<file path="src/rtl/if_stage.sv">
// Instruction fetch stage: PC register, redirect priority and IF/ID latch.
// Also synchronises the external interrupt line for Control.
module if_stage #(
  parameter logic [31:0] RESET_PC = 32'h8000_0000,
  parameter logic [31:0] IRQ_VEC  = 32'h8000_0004,
  parameter logic [31:0] EXC_VEC  = 32'h8000_0008
) (
  input  logic        clk,
  input  logic        reset,
  input  logic [2:0]  PCSrc,
  input  logic [31:0] id_rs_data,
  input  logic        branch_taken,
  input  logic [31:0] branch_target,
  input  logic        stall,
  input  logic        irq_in,
  output logic [31:0] imem_addr,
  input  logic [31:0] imem_rdata,
  output logic [31:0] id_instr,
  output logic [31:0] id_pc_plus4,
  output logic        id_valid,
  output logic        Supervised,
  output logic        IRQ
);

  typedef struct packed {
    logic [31:0] instr;
    logic [31:0] pc4;
    logic        valid;
  } if_id_t;

  logic [31:0] pc_q;
  logic [31:0] pc_d;
  if_id_t      if_id_q;
  if_id_t      if_id_d;
  logic        sync1_q;
  logic        sync2_q;
  logic        irq_sync;

  logic [31:0] pc4;
  logic [31:0] jmp_tgt;
  logic [31:0] jr_tgt;

  logic sel_br;
  logic sel_irq;
  logic sel_exc;
  logic sel_hold;
  logic sel_jmp;
  logic sel_jr;
  logic sel_seq;

  // Exclusive selects encoding the redirect priority order
  always_comb begin
    sel_br   = branch_taken;
    sel_irq  = ~sel_br & (PCSrc == 3'b011);
    sel_exc  = ~sel_br & (PCSrc == 3'b100);
    sel_hold = ~sel_br & ~sel_irq
             & ~sel_exc & stall;
    sel_jmp  = ~sel_br & ~stall
             & (PCSrc == 3'b001);
    sel_jr   = ~sel_br & ~stall
             & (PCSrc == 3'b010);
    sel_seq  = ~(sel_br | sel_irq | sel_exc
             | sel_hold | sel_jmp | sel_jr);
  end

  // Next PC and next IF/ID slot
  always_comb begin
    pc4     = pc_q + 32'd4;
    jmp_tgt = {if_id_q.pc4[31:28],
               if_id_q.instr[25:0], 2'b00};
    jr_tgt  = {id_rs_data[31:2], 2'b00};
    pc_d    = pc_q;
    if_id_d = if_id_q;
    unique case (1'b1)
      sel_br: begin
        pc_d    = branch_target;
        if_id_d = '0;
      end
      sel_irq: begin
        pc_d    = IRQ_VEC;
        if_id_d = '0;
      end
      sel_exc: begin
        pc_d    = EXC_VEC;
        if_id_d = '0;
      end
      sel_hold: begin
        pc_d    = pc_q;
        if_id_d = if_id_q;
      end
      sel_jmp: begin
        pc_d    = jmp_tgt;
        if_id_d = '0;
      end
      sel_jr: begin
        pc_d    = jr_tgt;
        if_id_d = '0;
      end
      sel_seq: begin
        pc_d          = pc4;
        if_id_d.instr = imem_rdata;
        if_id_d.pc4   = pc4;
        if_id_d.valid = 1'b1;
      end
      default: begin
        pc_d    = pc_q;
        if_id_d = if_id_q;
      end
    endcase
  end

  // PC and IF/ID registers
  always_ff @(posedge clk or negedge reset) begin
    if (!reset) begin
      pc_q    <= RESET_PC;
      if_id_q <= '0;
    end else begin
      pc_q    <= pc_d;
      if_id_q <= if_id_d;
    end
  end

  // Two-flop interrupt synchroniser
  always_ff @(posedge clk or negedge reset) begin
    if (!reset) begin
      sync1_q <= 1'b0;
      sync2_q <= 1'b0;
    end else begin
      sync1_q <= irq_in;
      sync2_q <= sync1_q;
    end
  end

  // Outputs; bubbles count as supervisor so they never trap
  always_comb begin
    irq_sync    = sync2_q;
    imem_addr   = pc_q;
    id_instr    = if_id_q.instr;
    id_pc_plus4 = if_id_q.pc4;
    id_valid    = if_id_q.valid;
    Supervised  = if_id_q.valid
                ? if_id_q.pc4[31] : 1'b1;
    IRQ         = irq_sync & if_id_q.valid
                & ~Supervised;
  end

endmodule

</file>
<file path="config.mk">
export PLATFORM = ihp-sg13g2
export DESIGN_NAME = if_stage
export DESIGN_NICKNAME = d
export VERILOG_FILES = /design/src/rtl/if_stage.sv
export SDC_FILE = /design/constraint.sdc
export NUM_CORES = 1
export LEC_CHECK = 0
export ABC_AREA = 1
export BUFFER_PORTS_ARGS = -buffer_cell sg13g2_buf_2
export CORE_MARGIN = 17
export CORE_UTILIZATION = 40
export DETAILED_ROUTE_END_ITERATION = 16
export PLACE_DENSITY = 0.67
export REMOVE_ABC_BUFFERS = 1
export SYNTH_ARGS = -nofsm -noshare
export SYNTH_HDL_FRONTEND = slang
export SYNTH_SLANG_ARGS = --single-unit
export TNS_END_PERCENT = 100
</file>
<file path="constraint.sdc">
create_clock -name clk -period 4.7 [get_ports clk]
set_input_delay 0.235 -clock clk [delete_from_list [all_inputs] [get_ports clk]]
set_output_delay 0.235 -clock clk [all_outputs]
set_load 0.03 [all_outputs]
</file>
==> reports/metrics.cfg, run 1 <==
[grt]
grt_max_degree=17
grt_pass1_vias=5027
grt_pass1_wl_mm=34.80
grt.overflow.total=0
grt_usage=0.09270
antenna_found_initial=0

[die]
coreArea_um2=21170
die_y_um=182.0
tapCellCount=0
start_util=0.4137
die_area_um2=33110
num_io_pins=203
chipWidth_um=182.0
rows=38

[pwr]
p_leak_nw=662.2
power_density_nw_per_um2=202.0
power_mw=2.341
vdd_drop_max_v=0.002934

[place]
port-buffer-count=200
finalWeightedCongestion=0.5457
placed_cell_area_um2=10750
dpl.cell_count=807
dp_hpwl_mm=18.30
dp_slack_ps=2206

[timing]
maxSlewViolCount=0
setup_viol=0
hold_violations=0
tightestPinTransition_ps=407.1
slew_headroom=0.8376
fmax_ghz=0.4021
grt_setup_unrepaired=false
fin_ws_ps=2213
layout_min_cycle_time_ps=2487
timing.final.crit_share=0.5292
drv_fanout=1
finClkSkew_ps=4.866
holdWs_ps=98.18
setup_tns_ps=0

[clocking]
clock_latency_ps=300
cts-root-buf=buf_8
cts.sinks=99
cts_setup_buffers=0
cts-htree-levels=4
clk_pin_slew_ps=30
cts_tree=built
clockBufferDepth=2
postCtsResizedCells=0
numCtsBuffers=17

[layout]
final_util=0.5475
final_cells=838
drive_gt1_frac=0.2661
final_cell_mix=200 x buf_2, 124 x inv_1, 100 x nand2_1, 99 x dfrbpq_1, 68 x o21ai_1
final_common_cell=buf_2
num_antenna_cells=0
post-route-cell-area_um2=11590
nNetsFinal=931
areaGrowthSynthToFinish_pct=32.35

[setup_path]
cp.arrival_ps=2660
crit_required_ps=4880
criticalPathCategory=reg2reg
critPathCaptureType=register
worstPathMaxFanout=5
r2r_cells=12
critical_path.startpoint_type=register

[drt]
route.metal3.wl_mm=10.10
wire_per_inst_um=26.83
via_per_inst=5.655
metal2Wirelength_mm=11.95
drtIter0Drc=301
wl_metal4_um=433
drc_errors=0
detail-route-antenna-nets=0
vias=4739
dr.pass1.iters=4
drt-total-wl_mm=22.48

[logic_synthesis]
yosysWarnings=1
ys_types=25
ys_ff_latch=99
syn_inst=581
synth_area_um2=8756
ys_seq_area_frac=0.5540
avgSynthCellArea_um2=15.07

[outcome]
violations=fanout limit
outcome=complete, but fails checks

[hold_path]
min_path_type=in2async

[run]
maxCapViolCount=0

## flip-flops by register name, summed over array words and instances (netlist names)
name / cells
sync1_q: 1
irq_sync: 1
id_pc_plus4: 32
id_instr: 32
imem_addr: 32
id_valid: 1
## logic make-up after synthesis
kind of cell,share of synthesized area
buf+inv,0.09389
mux,0.002073
flops,0.5540
compound gates,0.1813
xor+xnor,0.001658
simple gates,0.1671
## power by group
group / internal [mW] / total [mW] / switching (mW)
Clock: 0.518 / 0.779 / 0.260
Combinational: 0.105 / 0.302 / 0.196
Sequential: 1.23 / 1.26 / 0.0340
Total: 1.85 / 2.34 / 0.490
## final timing paths
path,to,start,slack [ps]
max in group asynchronous,id_instr[7],reset,3420
setup / recovery,imem_addr[30],imem_addr[2],2210
min in group clk,id_instr[31],imem_rdata[31],100
hold / removal,id_instr[26],reset,100
hold reg to reg,irq_sync,sync1_q,200
setup reg to reg,imem_addr[30],imem_addr[2],2210
## area by class of cell
cell class	instances	area (um^2)
fillers	1237	9578
flip-flops and latches	99	4850
multi-input cells	342	3084
repair buffers	256	2230
clock buffers	17	749.3
inverters	111	604.2
clock inverters	13	70.76
## layer usage
metal	global-route usage	vias to the layer above	part of all wire
Metal1	-	2504	-
Metal2	0.2339	2157	0.53
Metal3	0.1468	78	0.45
Metal4	0	0	0.019
Metal5	0	-	0
## cell usage after synthesis
cell type	number	area share
inv_1	111	0.069
nand2_1	100	0.083
dfrbpq_1	99	0.55
o21ai_1	68	0.070
a22oi_1	54	0.067
a21oi_1	35	0.036
buf_1	28	0.023
nand3_1	24	0.025
nor2_1	22	0.018
nand4_1	6	0.0075
nor3_1	6	0.0062
nor4_1	5	0.0062
nor3_2	4	0.0075
a21o_1	3	0.0044
nand2b_1	3	0.0031
nand3b_1	3	0.0044
and2_1	2	0.0021
a21oi_2	1	0.0017
a221oi_1	1	0.0017
and3_1	1	0.0015
buf_4	1	0.0017
mux2_1	1	0.0021
nand2b_2	1	0.0017
nor2b_1	1	0.0010
xnor2_1	1	0.0017
## critical path: stages, from the launching register on
cell and delay (ps):
dfrbpq_1 220, nand3_1 210, nor3_2 140, nand4_1 270
nor3_2 200, nand4_1 300, nor3_2 190, nand4_1 260
nor3_2 180, nand3_1 150, nand2b_2 50, nand3_1 120
a21oi_2 80
## timing repair
item / CTS / global route
hold buffers: 0 / 1
endpoints found under the hold margin: 0 / 1
setup endpoints to repair: 0 / 0
Note: power is estimated with default switching activity, not from simulation.
==> run 2: changes to the inputs <==
clock period = 2.5 ns   (was 4.7 ns; I/O delays follow)
==> reports/metrics.cfg, run 2 (synthesis gave the netlist of run 1 again) <==
[setup_path]
critical_path.startpoint_type=register
crit_required_ps=2680  ; -2200 ps
cp.arrival_ps=2410  ; -250 ps
critPathCaptureType=register
critPathMaxStageDelay_ps=220  ; -80 ps
worstPathCellList=nand3_1, nor3_2, nand4_1, buf_2, nor3_2, nand4_1, buf_2, nor3_2, nand4_1, buf_4, nor3_2, nand3_1, nand2b_2, nand3_1, a21oi_2
criticalPathCategory=reg2reg
worstPathMaxFanout=5  ; unchanged
critical-path-slowest-cell=dfrbpq_1
path_common_cell=nor3_2

[timing]
hold_violations=0  ; unchanged
slew_headroom=0.8477  ; +0.01004
setup_viol=0  ; unchanged
timing.final.crit_share=0.8939  ; +0.3647
drv_fanout=1  ; unchanged
maxSlewViolCount=0  ; unchanged
layout_min_cycle_time_ps=2235  ; -252.4 ps
finClkSkew_ps=25.00  ; +20.13 ps
fmax_ghz=0.4475  ; +11%
grt_setup_unrepaired=false
tightestPinTransition_ps=381.9  ; -25.17 ps

[clocking]
numCtsBuffers=17  ; unchanged
cts-htree-levels=4  ; unchanged
clock_latency_ps=310  ; about the same
clk_pin_slew_ps=30  ; about the same
cts_tree=built
cts-root-buf=buf_8
clockBufferDepth=2  ; unchanged
postCtsResizedCells=0  ; unchanged
cts.sinks=99  ; unchanged

[layout]
num_antenna_cells=0  ; unchanged
fillerInstances=1166  ; -5.7%
areaGrowthSynthToFinish_pct=40.32
layout.area.seq_um2=4850  ; unchanged
drive_gt1_frac=0.2588  ; -0.007353
multi_input_area_um2=3084  ; unchanged
final_common_cell=buf_2
nNetsFinal=978  ; +5.0%
post-route-cell-area_um2=12290  ; +6.0%
final_cell_mix=204 x buf_2, 124 x inv_1, 100 x nand2_1, 99 x dfrbpq_1, 68 x o21ai_1

[drt]
drtIter0Drc=328  ; +9.0%
wire_per_inst_um=26.63  ; -0.73%
vias=4988  ; +5.3%
detail-route-antenna-nets=0  ; unchanged
via_per_inst=5.636  ; -0.34%
drc_errors=0  ; unchanged
drt-total-wl_mm=23.57  ; +4.8%
dr.pass1.iters=4  ; unchanged

[place]
dp_hpwl_mm=18.78  ; +2.6%
finalWeightedCongestion=0.5466  ; +0.16%
placed_cell_area_um2=10790  ; +0.37%
port-buffer-count=200  ; unchanged

[outcome]
violations=fanout limit
outcome=complete, but fails checks

[die]
die_y_um=182.0  ; unchanged
chipWidth_um=182.0  ; unchanged
die_area_um2=33110  ; unchanged
tapCellCount=0  ; unchanged
rows=38  ; unchanged
start_util=0.4137  ; unchanged
num_io_pins=203  ; unchanged
coreArea_um2=21170  ; unchanged

[pwr]
vdd_drop_max_v=0.003061  ; +4.3%
power_mw=4.445  ; +90%
p_leak_nw=637.2  ; -3.8%
power_density_nw_per_um2=361.8  ; +79%

[grt]
grt_usage=0.09539  ; +0.002690
grt_pass1_wl_mm=35.92  ; +3.2%
grt.overflow.total=0  ; unchanged
antenna_found_initial=0  ; unchanged
grt_max_degree=17  ; unchanged
grt_pass1_vias=5223  ; +3.9%

[hold_path]
min_path_type=in2reg

[run]
maxCapViolCount=0  ; unchanged

[run 2: final timing paths]
path / slack (ps) / depth (start not counted) / endpoint / from
hold / removal: 30 / 3 / id_instr[0] / imem_rdata[0]
setup / recovery: 270 / 15 / imem_addr[30] / imem_addr[2]
min in group asynchronous: 70 / 1 / id_instr[26] / reset
hold reg to reg: 200 / 0 / irq_sync / sync1_q
max in group asynchronous: 1680 / 4 / imem_addr[12] / reset
setup reg to reg: 270 / 15 / imem_addr[30] / imem_addr[2]
[run 2: timing repair]
action                                 in CTS  in global routing
setup buffers                               0                  6
setup endpoints to repair                   0                  8
hold buffers                               32                  6
endpoints found under the hold margin      32                  6
[run 2: cell type report]
type	count	share of cell area
Sequential cell	99	0.3947
Multi-Input combinational cell	342	0.2510
Clock inverter	13	0.005759
Inverter	111	0.04917
Timing Repair Buffer	303	0.2383
Clock buffer	17	0.06099
[run 2: where the power goes]
| part | total [mW] | internal, mW | switching, mW |
|---|---|---|---|
| combinational | 0.610 | 0.231 | 0.380 |
| clock | 1.46 | 0.975 | 0.488 |
| sequential | 2.37 | 2.31 | 0.0647 |
| total | 4.45 | 3.51 | 0.933 |
[run 2: per-layer routing]
metal | up-vias | wire [um] | track usage
Metal1 | 2603 | - | -
Metal2 | 2296 | 12590 | 0.2395
Metal3 | 89 | 10580 | 0.1520
Metal4 | 0 | 400 | 0
Metal5 | - | 0 | 0
[run 2: worst max-delay path, delay by kind of cell, from the launching register on]
kind	cells	cell delay (ps)
AND/OR/NAND/NOR	11	1480
buffers and inverters	3	350
flip-flops	1	220
AO/OA/AOI/OAI	1	70
[run 2: through the flow]
| step | util | TNS, ps | setup WS, ps | std cells | hold WS [ps] |
|---|---|---|---|---|---|
| floorplan | - | -4907 | -260.9 | 552 | 157.2 |
| global placement | 0.5099 | 0 | 164.0 | 811 | 185.7 |
| detailed placement | 0.5099 | 0 | 50.50 | 811 | 184.5 |
| CTS | 0.5733 | 0 | 48.45 | 873 | 3.404 |
| global route | 0.5805 | 0 | 47.60 | 885 | 3.798 |
| finish | 0.5805 | 0 | 265.1 | 885 | 26.39 |
==> run 3: changes to the inputs <==
BUFFER_PORTS_ARGS = not set   (was -buffer_cell sg13g2_buf_2)
DONT_BUFFER_PORTS = 1   (was not set)
PLACE_DENSITY = not set   (was 0.67)
==> reports/metrics.cfg, run 3 (synthesis gave the netlist of run 1 again) <==
[place]
finalWeightedCongestion=0.5773  ; +5.6%
dpl.cell_count=603  ; -26%
port-buffer-count=0  ; -100%
dp_hpwl_mm=17.08  ; -9.1%
placed_cell_area_um2=8916  ; -17%
dp_slack_ps=66.75  ; +16.25 ps

[die]
tapCellCount=0  ; unchanged
die_area_um2=33110  ; unchanged
chipWidth_um=182.0  ; unchanged
coreArea_um2=21170  ; unchanged
rows=38  ; unchanged
start_util=0.4137  ; unchanged
die_y_um=182.0  ; unchanged
num_io_pins=203  ; unchanged

[layout]
drive_gt1_frac=0.04178  ; -0.2170
post-route-cell-area_um2=10960  ; -11%
final_common_cell=inv_1
final_cell_mix=124 x inv_1, 100 x nand2_1, 99 x dfrbpq_1, 68 x o21ai_1, 66 x dlygate4sd3_1
nNetsFinal=811  ; -17%
final_cells=718  ; -19%
num_antenna_cells=0  ; unchanged
fillerInstances=1146  ; -1.7%
areaGrowthSynthToFinish_pct=25.20
final_util=0.5179  ; -0.06257

[grt]
grt_max_degree=41  ; +24
top_usage_layer=Metal2
metal2_usage=0.2195  ; -0.01992
grt.overflow.total=0  ; unchanged
grt_usage=0.09270  ; -0.002690
grt_pass1_wl_mm=34.44  ; -4.1%
grt_util_metal4=0  ; unchanged
antenna_found_initial=0  ; unchanged
grt_pass1_vias=4625  ; -11%
grtUsagemetal3=0.1579  ; +0.005831

[setup_path]
criticalPathCategory=reg2reg
cpLargestDelayFamily=simple AND/OR/NAND/NOR gates
critPathCaptureType=register
critical_path.startpoint_type=register
critPathBufInv=3  ; unchanged
cp.arrival_ps=2450  ; +40 ps
critPathMaxStageDelay_ps=300  ; +80 ps
worstPathCellList=nand2_1, nor3_1, nand4_1, buf_2, nor3_2, nand4_1, buf_4, nor3_2, nand4_1, buf_2, nor3_2, nand3_1, nand2b_2, nand3_1, o21ai_1
crit_required_ps=2660  ; -20 ps
worstPathMaxFanout=4  ; -1
critical-path-slowest-cell=dfrbpq_1

[timing]
maxSlewViolCount=0  ; unchanged
finClkSkew_ps=2.315  ; -22.68 ps
holdWs_ps=19.95  ; -6.436 ps
drv_fanout=1  ; unchanged
fmax_ghz=0.4381  ; -2.1%
grt_setup_unrepaired=false
fin_ws_ps=217.3  ; -47.79 ps
timing.final.crit_share=0.9131  ; +0.01912
hold_violations=0  ; unchanged
setup_tns_ps=0  ; unchanged
layout_min_cycle_time_ps=2283  ; +47.79 ps
slew_headroom=0.8406  ; -0.007079
setup_viol=0  ; unchanged
tightestPinTransition_ps=399.7  ; +17.75 ps

[pwr]
combPwrFrac=0.085  ; -0.052
p_int_mw=3.429  ; -2.4%
p_leak_nw=717.8  ; +13%
vdd_drop_max_v=0.003217  ; +5.1%
switching_share=0.2080  ; -0.001813
seq_power_share=0.578  ; +0.045
power_density_nw_per_um2=395.0  ; +9.2%
power_mw=4.330  ; -2.6%
clkPwrFrac=0.336  ; +0.007
switchingPower_uw=900.9  ; -3.4%

[clocking]
cts-htree-levels=4  ; unchanged
clockBufferDepth=2  ; unchanged
cts_tree=built
clk_pin_slew_ps=30  ; about the same
cts-root-buf=buf_8
cts.sinks=99  ; unchanged
clock_latency_ps=290  ; -20 ps
numCtsBuffers=17  ; unchanged

[drt]
wire_per_inst_um=32.38  ; +22%
drt-total-wl_mm=23.25  ; -1.4%
dr.pass1.iters=4  ; unchanged
detail-route-antenna-nets=0  ; unchanged
vias=4572  ; -8.3%
via_per_inst=6.368  ; +13%
drc_errors=0  ; unchanged
drtIter0Drc=237  ; -28%

[outcome]
violations=fanout limit
outcome=complete, but fails checks

[hold_path]
min_path_type=in2reg

[run]
maxCapViolCount=0  ; unchanged

==> run 3: final timing paths <==
kind | from | to | slack, ps | cells past startpoint
min | branch_target[18] | imem_addr[18] | 20 | 2
max | imem_addr[10] | id_pc_plus4[30] | 220 | 15
min in group asynchronous | reset | imem_addr[16] | 410 | 1
min reg2reg | sync1_q | irq_sync | 190 | 0
max reg2reg | imem_addr[10] | id_pc_plus4[30] | 220 | 15
max in group asynchronous | reset | id_instr[21] | 1360 | 4
==> run 3: per-layer routing <==
layer	part of all wire	wire length (um)	vias to the layer above
Metal5	0.000086	2	-
Metal4	0.024	553	2
Metal3	0.48	11040	112
Metal2	0.50	11650	2197
Metal1	-	-	2261
==> run 3: power groups by stage <==
stage                     Clock [mW]  Sequential [mW]  Combinational [mW]
after floorplan                    0             2.50               0.182
after global placement             0             2.52               0.262
after global routing            1.53             2.52               0.412
after detailed placement           0             2.53               0.270
after CTS                       1.48             2.51               0.359
final                           1.46             2.50               0.369
==> run 3: repair_timing <==
action	in CTS	in global routing
resized for setup	0	0
hold buffers	65	1
setup buffers	0	5
hold endpoints to repair	98	1
endpoints found under the setup margin	0	8
==> run 3: cell type report <==
class                   instances  area (um^2)  area share
multi-input cells             342         3084      0.2814
clock inverters                13        70.76    0.006455
flip-flops and latches         99         4850      0.4424
clock buffers                  17        749.3     0.06835
inverters                     111        604.2     0.05511
repair buffers                136         1604      0.1463
